File: config.mk
export PLATFORM = ihp-sg13g2
export DESIGN_NAME = shift_unit_arbiter_flat
export DESIGN_NICKNAME = d
export VERILOG_FILES = /design/src/rtl/shift_unit_arbiter_pkg.sv /design/src/rtl/shift_unit_arbiter_if.sv /design/src/rtl/shift_unit_arbiter_rr.sv /design/src/rtl/shift_unit_arbiter.sv /design/src/flat_wrapper.sv
export SDC_FILE = /design/constraint.sdc
export NUM_CORES = 1
export LEC_CHECK = 0
export ABC_CLOCK_PERIOD_IN_PS = 1110
export BUFFER_PORTS_ARGS = -buffer_cell sg13g2_buf_2
export CAP_MARGIN = 5
export CORE_MARGIN = 20
export CORE_UTILIZATION = 50
export DETAILED_ROUTE_END_ITERATION = 8
export PLACE_DENSITY_LB_ADDON = 0.12
export SYNTH_ARGS = -nofsm -noshare
export SYNTH_HDL_FRONTEND = slang
export SYNTH_SLANG_ARGS = --single-unit
File: constraint.sdc
create_clock -name clk -period 1.11 [get_ports clk]
set_input_delay 0.0555 -clock clk [delete_from_list [all_inputs] [get_ports clk]]
set_output_delay 0.0555 -clock clk [all_outputs]
set_load 0.01 [all_outputs]
File: src/rtl/shift_unit_arbiter_pkg.sv
// Shared constants for the shift unit arbiter: Sel codes, FSM encoding, default width.
package shift_unit_arbiter_pkg;

  localparam int WIDTH_DEF = 4;

  localparam logic [2:0] SEL_SHR3 = 3'b000;
  localparam logic [2:0] SEL_SHL2 = 3'b001;
  localparam logic [2:0] SEL_ROR1 = 3'b010;
  localparam logic [2:0] SEL_HOLD = 3'b011;
  localparam logic [2:0] SEL_CLR  = 3'b100;
  localparam logic [2:0] SEL_INV  = 3'b101;
  localparam logic [2:0] SEL_PASS = 3'b110;
  localparam logic [2:0] SEL_ROT2 = 3'b111;

  typedef enum logic [1:0] {
    ST_IDLE = 2'b00,
    ST_LOAD = 2'b01,
    ST_EXEC = 2'b10,
    ST_CAPT = 2'b11
  } state_t;

  function automatic logic [1:0] onehot2(input logic idx);
    return idx ? 2'b10 : 2'b01;
  endfunction

endpackage

File: src/rtl/shift_unit_arbiter_if.sv
// Requester and shift-unit signal bundle; slave side is the arbiter.
interface shift_unit_arbiter_if
  import shift_unit_arbiter_pkg::*;
#(
  parameter int WIDTH = WIDTH_DEF
);
  logic [1:0]       req;
  logic [WIDTH-1:0] data0;
  logic [2:0]       op0;
  logic [WIDTH-1:0] data1;
  logic [2:0]       op1;
  logic [1:0]       ack;
  logic [1:0]       done;
  logic [WIDTH-1:0] rdata;
  logic             busy;
  logic [WIDTH-1:0] sr_in;
  logic [2:0]       sr_sel;
  logic             sr_load;
  logic [WIDTH-1:0] sr_result;

  modport master (
    output req, data0, op0, data1, op1, sr_result,
    input  ack, done, rdata, busy, sr_in, sr_sel, sr_load
  );

  modport slave (
    input  req, data0, op0, data1, op1, sr_result,
    output ack, done, rdata, busy, sr_in, sr_sel, sr_load
  );
endinterface

File: src/rtl/shift_unit_arbiter_rr.sv
// Two-way round-robin grant; a tie goes to the requester not granted last time.
module rr_arbiter2 (
  input  logic       clk,
  input  logic       rst,
  input  logic [1:0] req_i,
  input  logic       take_i,
  output logic       gnt_o,
  output logic       valid_o
);
  logic last_q, last_d;

  // Grant decode and pointer update on an accepted grant.
  always_comb begin
    valid_o = |req_i;
    gnt_o   = 1'b0;
    case (req_i)
      2'b01:   gnt_o = 1'b0;
      2'b10:   gnt_o = 1'b1;
      2'b11:   gnt_o = ~last_q;
      default: gnt_o = 1'b0;
    endcase
    last_d = (take_i && valid_o) ? gnt_o : last_q;
  end

  // Pointer resets to 1 so requester 0 wins the first tie.
  always_ff @(posedge clk or posedge rst) begin
    if (rst) last_q <= 1'b1;
    else     last_q <= last_d;
  end
endmodule

File: src/rtl/shift_unit_arbiter.sv
// Arbitrates two requesters onto one shift unit: load, execute, capture, return.
//   state | meaning
//   IDLE  | waiting; grant decided here, rdata captured when a capture is pending
//   LOAD  | ack visible; schedules sr_load with latched operand
//   EXEC  | schedules sr_sel = latched op
//   CAPT  | schedules Sel back to idle and the result capture
// Unit-facing outputs are registered, so the unit sees each phase one cycle after the state.
module shift_unit_arbiter
  import shift_unit_arbiter_pkg::*;
#(
  parameter int         WIDTH    = WIDTH_DEF,
  parameter logic [2:0] IDLE_SEL = SEL_HOLD
) (
  input  logic               clk,
  input  logic               rst,
  shift_unit_arbiter_if.slave bus
);
  state_t           state_q, state_d;
  logic             gnt_q, gnt_d;
  logic [WIDTH-1:0] data_q, data_d;
  logic [2:0]       op_q, op_d;
  logic [1:0]       ack_q, ack_d;
  logic [1:0]       done_q, done_d;
  logic [WIDTH-1:0] rdata_q, rdata_d;
  logic [WIDTH-1:0] sr_in_q, sr_in_d;
  logic [2:0]       sr_sel_q, sr_sel_d;
  logic             sr_load_q, sr_load_d;
  logic             cap_q, cap_d;
  logic             arb_gnt, arb_valid, arb_take;

  assign arb_take = (state_q == ST_IDLE) && arb_valid;

  rr_arbiter2 u_arb (
    .clk     (clk),
    .rst     (rst),
    .req_i   (bus.req),
    .take_i  (arb_take),
    .gnt_o   (arb_gnt),
    .valid_o (arb_valid)
  );

  // Next state and next values of every registered output.
  always_comb begin
    state_d   = state_q;
    gnt_d     = gnt_q;
    data_d    = data_q;
    op_d      = op_q;
    ack_d     = 2'b00;
    done_d    = 2'b00;
    rdata_d   = rdata_q;
    sr_in_d   = sr_in_q;
    sr_sel_d  = IDLE_SEL;
    sr_load_d = 1'b0;
    cap_d     = 1'b0;
    case (state_q)
      ST_IDLE: begin
        if (arb_valid) begin
          gnt_d   = arb_gnt;
          data_d  = arb_gnt ? bus.data1 : bus.data0;
          op_d    = arb_gnt ? bus.op1 : bus.op0;
          ack_d   = onehot2(arb_gnt);
          state_d = ST_LOAD;
        end
      end
      ST_LOAD: begin
        sr_load_d = 1'b1;
        sr_in_d   = data_q;
        state_d   = ST_EXEC;
      end
      ST_EXEC: begin
        sr_sel_d = op_q;
        state_d  = ST_CAPT;
      end
      ST_CAPT: begin
        cap_d   = 1'b1;
        state_d = ST_IDLE;
      end
      default: state_d = ST_IDLE;
    endcase
    // gnt_q still names the finishing requester even if a new grant lands this cycle.
    if (cap_q) begin
      rdata_d = bus.sr_result;
      done_d  = onehot2(gnt_q);
    end
  end

  // State and output registers; reset drops any in-flight op without a done.
  always_ff @(posedge clk or posedge rst) begin
    if (rst) begin
      state_q   <= ST_IDLE;
      gnt_q     <= 1'b0;
      data_q    <= '0;
      op_q      <= 3'b000;
      ack_q     <= 2'b00;
      done_q    <= 2'b00;
      rdata_q   <= '0;
      sr_in_q   <= '0;
      sr_sel_q  <= IDLE_SEL;
      sr_load_q <= 1'b0;
      cap_q     <= 1'b0;
    end else begin
      state_q   <= state_d;
      gnt_q     <= gnt_d;
      data_q    <= data_d;
      op_q      <= op_d;
      ack_q     <= ack_d;
      done_q    <= done_d;
      rdata_q   <= rdata_d;
      sr_in_q   <= sr_in_d;
      sr_sel_q  <= sr_sel_d;
      sr_load_q <= sr_load_d;
      cap_q     <= cap_d;
    end
  end

  assign bus.ack     = ack_q;
  assign bus.done    = done_q;
  assign bus.rdata   = rdata_q;
  assign bus.busy    = (state_q != ST_IDLE);
  assign bus.sr_in   = sr_in_q;
  assign bus.sr_sel  = sr_sel_q;
  assign bus.sr_load = sr_load_q;
endmodule

File: src/flat_wrapper.sv
// flat-port wrapper written by rule: the top's interface ports become plain ports
module shift_unit_arbiter_flat import shift_unit_arbiter_pkg::*;
#(
  parameter int         WIDTH    = WIDTH_DEF,
  parameter logic [2:0] IDLE_SEL = SEL_HOLD
)
  (clk, rst, bus_req, bus_data0, bus_op0, bus_data1, bus_op1, bus_sr_result, bus_ack, bus_done, bus_rdata, bus_busy, bus_sr_in, bus_sr_sel, bus_sr_load);
  shift_unit_arbiter_if #(.WIDTH(WIDTH)) bus_i ();
  input  logic clk;
  input  logic rst;
  input wire logic [$bits(bus_i.req)-1:0] bus_req;
  input wire logic [$bits(bus_i.data0)-1:0] bus_data0;
  input wire logic [$bits(bus_i.op0)-1:0] bus_op0;
  input wire logic [$bits(bus_i.data1)-1:0] bus_data1;
  input wire logic [$bits(bus_i.op1)-1:0] bus_op1;
  input wire logic [$bits(bus_i.sr_result)-1:0] bus_sr_result;
  output wire logic [$bits(bus_i.ack)-1:0] bus_ack;
  output wire logic [$bits(bus_i.done)-1:0] bus_done;
  output wire logic [$bits(bus_i.rdata)-1:0] bus_rdata;
  output wire logic [$bits(bus_i.busy)-1:0] bus_busy;
  output wire logic [$bits(bus_i.sr_in)-1:0] bus_sr_in;
  output wire logic [$bits(bus_i.sr_sel)-1:0] bus_sr_sel;
  output wire logic [$bits(bus_i.sr_load)-1:0] bus_sr_load;
  assign bus_i.req = bus_req;
  assign bus_i.data0 = bus_data0;
  assign bus_i.op0 = bus_op0;
  assign bus_i.data1 = bus_data1;
  assign bus_i.op1 = bus_op1;
  assign bus_i.sr_result = bus_sr_result;
  assign bus_ack = bus_i.ack;
  assign bus_done = bus_i.done;
  assign bus_rdata = bus_i.rdata;
  assign bus_busy = bus_i.busy;
  assign bus_sr_in = bus_i.sr_in;
  assign bus_sr_sel = bus_i.sr_sel;
  assign bus_sr_load = bus_i.sr_load;
  shift_unit_arbiter #(.WIDTH(WIDTH), .IDLE_SEL(IDLE_SEL)) u_core (.clk(clk), .rst(rst), .bus(bus_i));
endmodule
File: ihp-sg13g2_excerpts/config.mk
# Excerpt of ihp-sg13g2/config.mk
# The design's config.mk overrides what is set with ?=.
export DONT_USE_CELLS += \
sg13g2_lgcp_1 \
sg13g2_sighold \
sg13g2_slgcp_1 \
sg13g2_dfrbp_2
export IO_PLACER_V ?= Metal2
export IO_PLACER_H ?= Metal3
export MIN_ROUTING_LAYER    ?= Metal2
export MAX_ROUTING_LAYER    ?= Metal5
File: ihp-sg13g2_excerpts/tech.lef
# Excerpt of ihp-sg13g2/lef/sg13g2_tech.lef
LAYER Metal1
  TYPE ROUTING ;
  DIRECTION HORIZONTAL ;
  PITCH 0.42 ;
  WIDTH 0.16 ;
END Metal1
LAYER Metal2
  TYPE ROUTING ;
  DIRECTION VERTICAL ;
  PITCH 0.48 ;
  WIDTH 0.20 ;
END Metal2
LAYER Metal3
  TYPE ROUTING ;
  DIRECTION HORIZONTAL ;
  PITCH 0.42 ;
  WIDTH 0.20 ;
END Metal3
LAYER Metal4
  TYPE ROUTING ;
  DIRECTION VERTICAL ;
  PITCH 0.48 ;
  WIDTH 0.20 ;
END Metal4
LAYER Metal5
  TYPE ROUTING ;
  DIRECTION HORIZONTAL ;
  PITCH 0.42 ;
  WIDTH 0.20 ;
END Metal5
# Excerpt of ihp-sg13g2/lef/sg13g2_stdcell.lef
SITE CoreSite
  CLASS CORE ;
  SIZE 0.48 BY 3.78 ;
END CoreSite
File: ihp-sg13g2_excerpts/setRC.tcl
# Excerpt of ihp-sg13g2/setRC.tcl
# Resistance in kohm and capacitance in pF, per um of wire. Final timing uses extracted values instead.
set_layer_rc -layer Metal2 -resistance 2.53519E-03 -capacitance 1.69121E-04
set_layer_rc -layer Metal3 -resistance 1.54329E-03 -capacitance 1.82832E-04
set_layer_rc -layer Metal4 -resistance 6.31424E-04 -capacitance 1.66454E-04
set_layer_rc -layer Metal5 -resistance 6.84051E-04 -capacitance 8.57431E-05
set_wire_rc -signal -resistance 2.07259E-03 -capacitance 1.73072E-04
set_wire_rc -clock -resistance 2.48603E-03 -capacitance 1.44812E-04
File: ihp-sg13g2_excerpts/cells.lib
/* Parts of the Liberty data used for synthesis and timing (excerpt, values as in the source). It
   holds, for a selection of cell families, the type with the most total area after synthesis. It
   also covers part of the worst setup path after layout. Delay tables are given for some arcs of
   that path, cut to the rows and columns near its slews and loads. Other cells, attributes and
   tables are omitted. */
/* ihp-sg13g2/lib/sg13g2_stdcell_typ_1p20V_25C.lib */
library (sg13g2_stdcell_typ_1p20V_25C) {
  delay_model : table_lookup;
  capacitive_load_unit (1,pf);
  leakage_power_unit : "1pW";
  time_unit : "1ns";
  voltage_unit : "1V";
  nom_temperature : 25;
  nom_voltage : 1.2;
  operating_conditions (sg13g2_stdcell_typ_1p20V_25C) {
    process : 1;
    temperature : 25;
    voltage : 1.2;
  }
  lu_table_template (TIMING_DELAY_7x7ds1) {
    variable_1 : input_net_transition;
    variable_2 : total_output_net_capacitance;
  }
  cell (sg13g2_buf_1) {
    area : 7.2576;
    pin (X) {
      direction : "output";
      function : "A";
      max_capacitance : 0.3;
      timing () {
        related_pin : "A";
        timing_sense : positive_unate;
        timing_type : combinational;
        cell_rise (TIMING_DELAY_7x7ds1) {
          index_1 ("0.0186, 0.0966, 0.174");
          index_2 ("0.0234, 0.039");
          values ( \
            "0.115315, 0.158891", \
            "0.149228, 0.192875", \
            "0.170779, 0.214343" \
          );
        }
      }
    }
    pin (A) {
      direction : "input";
      capacitance : 0.00226339;
      rise_capacitance : 0.00229273;
      fall_capacitance : 0.00223405;
    }
  }
  cell (sg13g2_dfrbpq_1) {
    area : 48.9888;
    cell_leakage_power : 510.516;
    pin (Q) {
      direction : "output";
      function : "IQ";
      max_capacitance : 0.3;
      timing () {
        related_pin : "CLK";
        timing_sense : non_unate;
        timing_type : rising_edge;
        cell_fall (TIMING_DELAY_7x7ds1) {
          index_1 ("0.0186, 0.0966");
          index_2 ("0.001, 0.0234");
          values ( \
            "0.154285, 0.209118", \
            "0.191894, 0.246853" \
          );
        }
      }
    }
    pin (CLK) {
      direction : "input";
      capacitance : 0.00276968;
      rise_capacitance : 0.00296935;
      fall_capacitance : 0.00253673;
    }
    pin (D) {
      direction : "input";
      capacitance : 0.00141962;
      rise_capacitance : 0.00140953;
      fall_capacitance : 0.00142972;
    }
    pin (RESET_B) {
      direction : "input";
      capacitance : 0.00508666;
      rise_capacitance : 0.00509659;
      fall_capacitance : 0.00507838;
    }
    ff (IQ,IQN) {
      clear : "RESET_B'";
      clocked_on : "CLK";
      next_state : "D";
    }
  }
  cell (sg13g2_mux2_1) {
    area : 18.144;
    cell_leakage_power : 246.339;
    pin (X) {
      direction : "output";
      function : "(!S*A0)+(S*A1)";
      max_capacitance : 0.3;
    }
    pin (A0) {
      direction : "input";
      capacitance : 0.00278055;
      rise_capacitance : 0.00282301;
      fall_capacitance : 0.00273808;
    }
    pin (A1) {
      direction : "input";
      capacitance : 0.00288461;
      rise_capacitance : 0.0029269;
      fall_capacitance : 0.00284232;
    }
    pin (S) {
      direction : "input";
      capacitance : 0.00505031;
      rise_capacitance : 0.00509659;
      fall_capacitance : 0.00500403;
    }
  }
  cell (sg13g2_nand3_1) {
    area : 9.072;
    pin (Y) {
      direction : "output";
      function : "!(A*B*C)";
      max_capacitance : 0.3;
      timing () {
        related_pin : "C";
        timing_sense : negative_unate;
        timing_type : combinational;
        cell_rise (TIMING_DELAY_7x7ds1) {
          index_1 ("0.0186, 0.0966, 0.174, 0.3294");
          index_2 ("0.001, 0.0234");
          values ( \
            "0.0313866, 0.0958941", \
            "0.0617536, 0.139592", \
            "0.0792797, 0.175198", \
            "0.102656, 0.231595" \
          );
        }
      }
    }
    pin (A) {
      direction : "input";
      capacitance : 0.00287977;
      rise_capacitance : 0.00291574;
      fall_capacitance : 0.0028438;
    }
    pin (B) {
      direction : "input";
      capacitance : 0.00300949;
      rise_capacitance : 0.00311491;
      fall_capacitance : 0.00290407;
    }
    pin (C) {
      direction : "input";
      capacitance : 0.00297917;
      rise_capacitance : 0.00310025;
      fall_capacitance : 0.00285809;
    }
  }
  cell (sg13g2_nand4_1) {
    area : 10.8864;
    cell_leakage_power : 91.5718;
    pin (Y) {
      direction : "output";
      function : "!(A*B*C*D)";
      max_capacitance : 0.3;
      timing () {
        related_pin : "C";
        timing_sense : negative_unate;
        timing_type : combinational;
        cell_fall (TIMING_DELAY_7x7ds1) {
          index_1 ("0.0186, 0.0966, 0.174");
          index_2 ("0.001, 0.0234");
          values ( \
            "0.0791897, 0.257114", \
            "0.10484, 0.287102", \
            "0.122763, 0.31317" \
          );
        }
      }
    }
    pin (A) {
      direction : "input";
      capacitance : 0.00287103;
      rise_capacitance : 0.00290247;
      fall_capacitance : 0.00283958;
    }
    pin (B) {
      direction : "input";
      capacitance : 0.00301034;
      rise_capacitance : 0.00310698;
      fall_capacitance : 0.00291369;
    }
    pin (C) {
      direction : "input";
      capacitance : 0.00302907;
      rise_capacitance : 0.00313842;
      fall_capacitance : 0.00291972;
    }
    pin (D) {
      direction : "input";
      capacitance : 0.00299934;
      rise_capacitance : 0.00312127;
      fall_capacitance : 0.00287742;
    }
  }
  cell (sg13g2_nor2_2) {
    area : 10.8864;
    pin (Y) {
      direction : "output";
      function : "!(A+B)";
      max_capacitance : 0.3;
      timing () {
        related_pin : "A";
        timing_sense : negative_unate;
        timing_type : combinational;
        cell_rise (TIMING_DELAY_7x7ds1) {
          index_1 ("0.0186, 0.0966");
          index_2 ("0.0234, 0.039");
          values ( \
            "0.106203, 0.15156", \
            "0.136898, 0.183051" \
          );
        }
      }
    }
    pin (A) {
      direction : "input";
      capacitance : 0.00580332;
      rise_capacitance : 0.0057576;
      fall_capacitance : 0.00584904;
    }
    pin (B) {
      direction : "input";
      capacitance : 0.00560432;
      rise_capacitance : 0.00575112;
      fall_capacitance : 0.00545751;
    }
  }
  cell (sg13g2_o21ai_1) {
    area : 9.072;
    cell_leakage_power : 126.64;
    pin (Y) {
      direction : "output";
      function : "!((A1+A2)*B1)";
      max_capacitance : 0.3;
    }
    pin (A1) {
      direction : "input";
      capacitance : 0.00337155;
      rise_capacitance : 0.00346418;
      fall_capacitance : 0.00327892;
    }
    pin (A2) {
      direction : "input";
      capacitance : 0.0033406;
      rise_capacitance : 0.00352754;
      fall_capacitance : 0.00315366;
    }
    pin (B1) {
      direction : "input";
      capacitance : 0.00320963;
      rise_capacitance : 0.00329962;
      fall_capacitance : 0.00311964;
    }
  }
}
Use of the excerpt's cells after synthesis:

Instances and area
* dfrbpq_1: count 28, area of all instances 1371.7 um2
* nand4_1: count 14, area of all instances 152.4 um2
* mux2_1: count 8, area of all instances 145.2 um2
* nand3_1: count 7, area of all instances 63.5 um2
* o21ai_1: count 7, area of all instances 63.5 um2
* nor2_2: count 2, area of all instances 21.8 um2
* types not in the excerpt (14): count 26, area of all instances 274.0 um2
* total: count 92, area of all instances 2092.0 um2

Worst setup path after layout, arc by arc:

With extracted wires. A load is pins plus wire; the timer also models wire resistance, so a delay can differ from the table's value at that load.

* kind: register to register
* clock arrival at the launching flip-flop: 0.1981 ns

Arc by arc
* dfrbpq_1: arc CLK->Q, edge in and out rise->fall, wire delay to the input 0.0000 ns, slew at the input 0.0740 ns, fanout 5, load capacitance 0.0224 pF, arc delay 0.2332 ns
* nor2_2: arc A->Y, edge in and out fall->rise, wire delay to the input 0.0003 ns, slew at the input 0.0762 ns, fanout 5, load capacitance 0.0287 pF, arc delay 0.1442 ns
* buf_1: arc A->X, edge in and out rise->rise, wire delay to the input 0.0003 ns, slew at the input 0.1354 ns, fanout 8, load capacitance 0.0326 pF, arc delay 0.1856 ns
* nand4_1: arc C->Y, edge in and out rise->fall, wire delay to the input 0.0004 ns, slew at the input 0.1390 ns, fanout 1, load capacitance 0.0050 pF, arc delay 0.1476 ns
* nand3_1: arc C->Y, edge in and out fall->rise, wire delay to the input 0.0000 ns, slew at the input 0.0976 ns, fanout 1, load capacitance 0.0029 pF, arc delay 0.0686 ns

* arrival: 0.9783 ns
* data required time: 1.1946 ns
* setup slack: 0.2162 ns

==> run summary <==
The run finished with clean final reports. The number of hold buffers added after CTS came out at 0. The count of routing violations after the opening detailed-route iteration is 39.

The initial standard-cell utilization of the core came out at 53.8%. The weighted congestion at the end of routability-driven global placement is 0.554. The most used flip-flop cell after synthesis is dfrbpq_1. Counting every instance in the synthesized netlist gives 92.

The type of the setup path with the least slack is register to register. The max-cap check violation count is 0. The clock period could shrink to 0.894 ns. The slew at the pin closest to its max-slew limit came out at 0.215 ns. The I/O pin count came out at 39.

The worst setup path is captured at a register. The TritonCTS clock tree is built. The worst hold path stage count came out at 2. In this run the clock root is driven by a buf_2. The static leakage came out at 102 nW. Among all cell types in the netlist, the one instantiated most often is dfrbpq_1. At the placement stage, the worst setup path has a slack of 0.252 ns. At the end of the flow, the number of nets in the layout was 164.

The average detailed-routed wire length per instance is 25.3 um. Setup slack closes at 0.216 ns. The signal arrival time at the worst endpoint is 0.98 ns.

Walking the worst path, the cells encountered are nor2_2 -> buf_1 -> nand4_1 -> nand3_1. The post-synthesis average cell area is 22.7 um^2. The max-fanout violation count came to 0.

The remaining antenna violation count is 0. The number of gates given a new drive strength after cts came out at 0. The post-detailed-placement cell area came out at 0.00243 mm^2.

Measured along the y axis, the die boundary spans 105 um. The endpoint identified for the worst register-to-register timing path is u_core.op_q[1]. The final worst clock skew is 0.00818 ns.

For this run the aggregate overflow at the end of global routing stands at 0. The x dimension of the die is 105 um. The residual DRC count came out at 0. For hold timing, the worst endpoint is u_core.bus.rdata[3]. The final-report hold violation count came out at 0.

The number of rows in the core area came out at 16. The first-pass detailed-route iteration total is 4. IR analysis of the VDD net gives a maximum drop of 13200 uV. The overall fraction of global-route tracks in use is 4.91%. The sequential element share of the synthesized area is 65.6%. On the critical path, the stage with the largest delay is an instance of dfrbpq_1. The fraction of final layout cells sized beyond drive strength 1 is 35.0%. After detailed routing, no signal wire sits above Metal4. Of all nets on the critical path, the largest fanout is 8. The count of pins over their slew limit came out at 0. The share of the clock period used by the worst path after layout is 80.5%. The via count normalized by instance count came out at 5.95.

Counting instances in the post-synthesis netlist gives the leading cell types as 28 x dfrbpq_1, 14 x nand4_1, 8 x mux2_1. The largest incremental delay on the critical path is 0.23 ns. The reg-to-reg critical path startpoint is u_core.state_q[0]. In the final routing, the length of wire on Metal2 measures 1820 um. The clock reaches the later pin of the worst-skew pair after 0.20 ns.

The Metal4 wirelength from detailed routing is 41 um. The count of port buffers added during placement is 38. The total CTS buffers is 5.

The number of buffers and inverters on the critical path is 1. The maximum frequency from static timing analysis is 1.12 GHz. The longest clock path from root to sink contains 2 buffers.

Clock-pin slew was measured on the worst setup and hold paths at 0.07 ns. The number of H-tree levels is 2. The tap cell instance count came out at 0. The first-pass GRT wire length came out at 5660 um.

Wires add up to 3540 um. The tree built by TritonCTS fans out to 28 sinks. The HPWL after detailed placement is 2920 um.

The critical path required time is 1.19 ns. In this run the most critical hold path is launched from bus_sr_result[3]. After synthesis, the netlist uses 20 different library cells. On the critical path the largest part of the delay comes from simple AND/OR/NAND/NOR gates. The cell area that synthesis handed to floorplanning was 0.00209 mm^2. The worst relative slew slack came out at 91.4%.

The post-synth net total came out at 114. The routed length on Metal3 is 1680 um. The library cell with the largest summed area after synthesis is dfrbpq_1.

The power per standard cell area is 1300 mW/mm^2. Setup repair after global routing left no endpoint under its margin. The flip-flop and latch count after synthesis came out at 28. The full die area came out at 0.0110 mm^2. The number of setup violations in the final report is 0. The depth of the most critical reg-to-reg path came out at 4. The flop-to-flop setup slack came out at 0.22 ns. Relative to the synthesized area, the layout overhead comes to 18.5%.

The number of antenna violations at the first check in global routing is 0. The kind of launch point of the worst setup path is a register. The number of setup buffers added after CTS is 0. The path type of the worst min-delay path is primary input to register. The repair_antennas step left the layout with diodes totalling 0. After synthesis, the largest area contributor takes up 65.6% of total cell area.

The pin count of the biggest net entering global routing came out at 9. The area inside the core boundary is 0.00389 mm^2. The number of vias after detailed routing is 833.

For this run, the number of Yosys warnings is 1. The number of global-route vias before repair is 904. Yosys attributes the largest share of cell area to dfrbpq_1 66%, nand4_1 7.3%, mux2_1 6.9%. After routing the design area is 0.00248 mm^2. The total negative slack for setup checks is 0 ns.
==> cells by family after synthesis <==
| family | Yosys count | share of synthesized area, % |
|---|---|---|
| simple gates | 37 | 18.0 |
| flops | 28 | 65.6 |
| compound gates | 10 | 4.68 |
| buf+inv | 9 | 4.77 |
| mux | 8 | 6.94 |
==> cell usage in the layout (no fill, tap or decap), types with 3 or more instances in the layout <==
master and n:
buf_2 43, dfrbpq_1 28, nand4_1 14, mux2_1 8, buf_1 8, o21ai_1 7, nand3_1 7, inv_1 5
nand2b_1 3, nor2_1 3
==> final cells by class <==
type / instances / area (um^2)
clock buffers: 5 / 45.4
multi-input cells: 55 / 621
inverters: 6 / 38.1
repair buffers: 46 / 403
flip-flops and latches: 28 / 1370
fillers: 194 / 1410
==> registers in the layout, summed over array words and instances, names as in the netlist <==
register and flops:
u_core.bus.rdata 4, u_core.bus.sr_sel 3, u_core.cap_q 1, u_core.state_q 2, u_core.bus.sr_load 1, u_core.gnt_q 1, u_core.data_q 4, u_core.u_arb.last_q 1
u_core.op_q 3, u_core.bus.sr_in 4, u_core.bus.done 2, u_core.bus.ack 2
==> metrics by stage <==
step | hold WS [ns] | cells | power [W] | utilization [%]
6_report | 0.0416 | 140 | 0.00323 | 63.7
5_1_grt | 0.0201 | 140 | 0.00341 | 63.7
4_1_cts | 0.0332 | 140 | 0.00326 | 63.7
3_5_place_dp | 0.245 | 135 | 0.00301 | 62.5
3_3_place_gp | 0.244 | 135 | 0.00298 | 62.5
2_1_floorplan | 0.178 | 92 | 0.00270 | -
==> worst max path at each step <==
stage                            startpoint                  end  slack [ns]  cells past startpoint
after floorplan           u_core.state_q[1]     u_core.data_q[0]        0.34                      4
after global placement    u_core.state_q[1]  u_core.u_arb.last_q        0.29                      4
after detailed placement  u_core.state_q[1]       u_core.op_q[0]        0.25                      4
after CTS                 u_core.state_q[1]       u_core.op_q[1]        0.23                      4
after global routing      u_core.state_q[0]       u_core.op_q[1]        0.14                      4
final                     u_core.state_q[0]       u_core.op_q[1]        0.22                      4
==> power by group <==
group	switching [W]	total [W]	internal, W
registers	0.000154	0.00213	0.00197
logic	0.000391	0.000836	0.000445
clock network	0.000179	0.000269	0.0000906
total	0.000724	0.00323	0.00251
==> metal layers <==
metal / GRT usage, % / vias up
Metal1: - / 448
Metal2: 11.5 / 369
Metal3: 8.47 / 16
Metal5: 0 / -
Metal4: 0 / 0
Note: power is estimated with default switching activity, not from simulation.
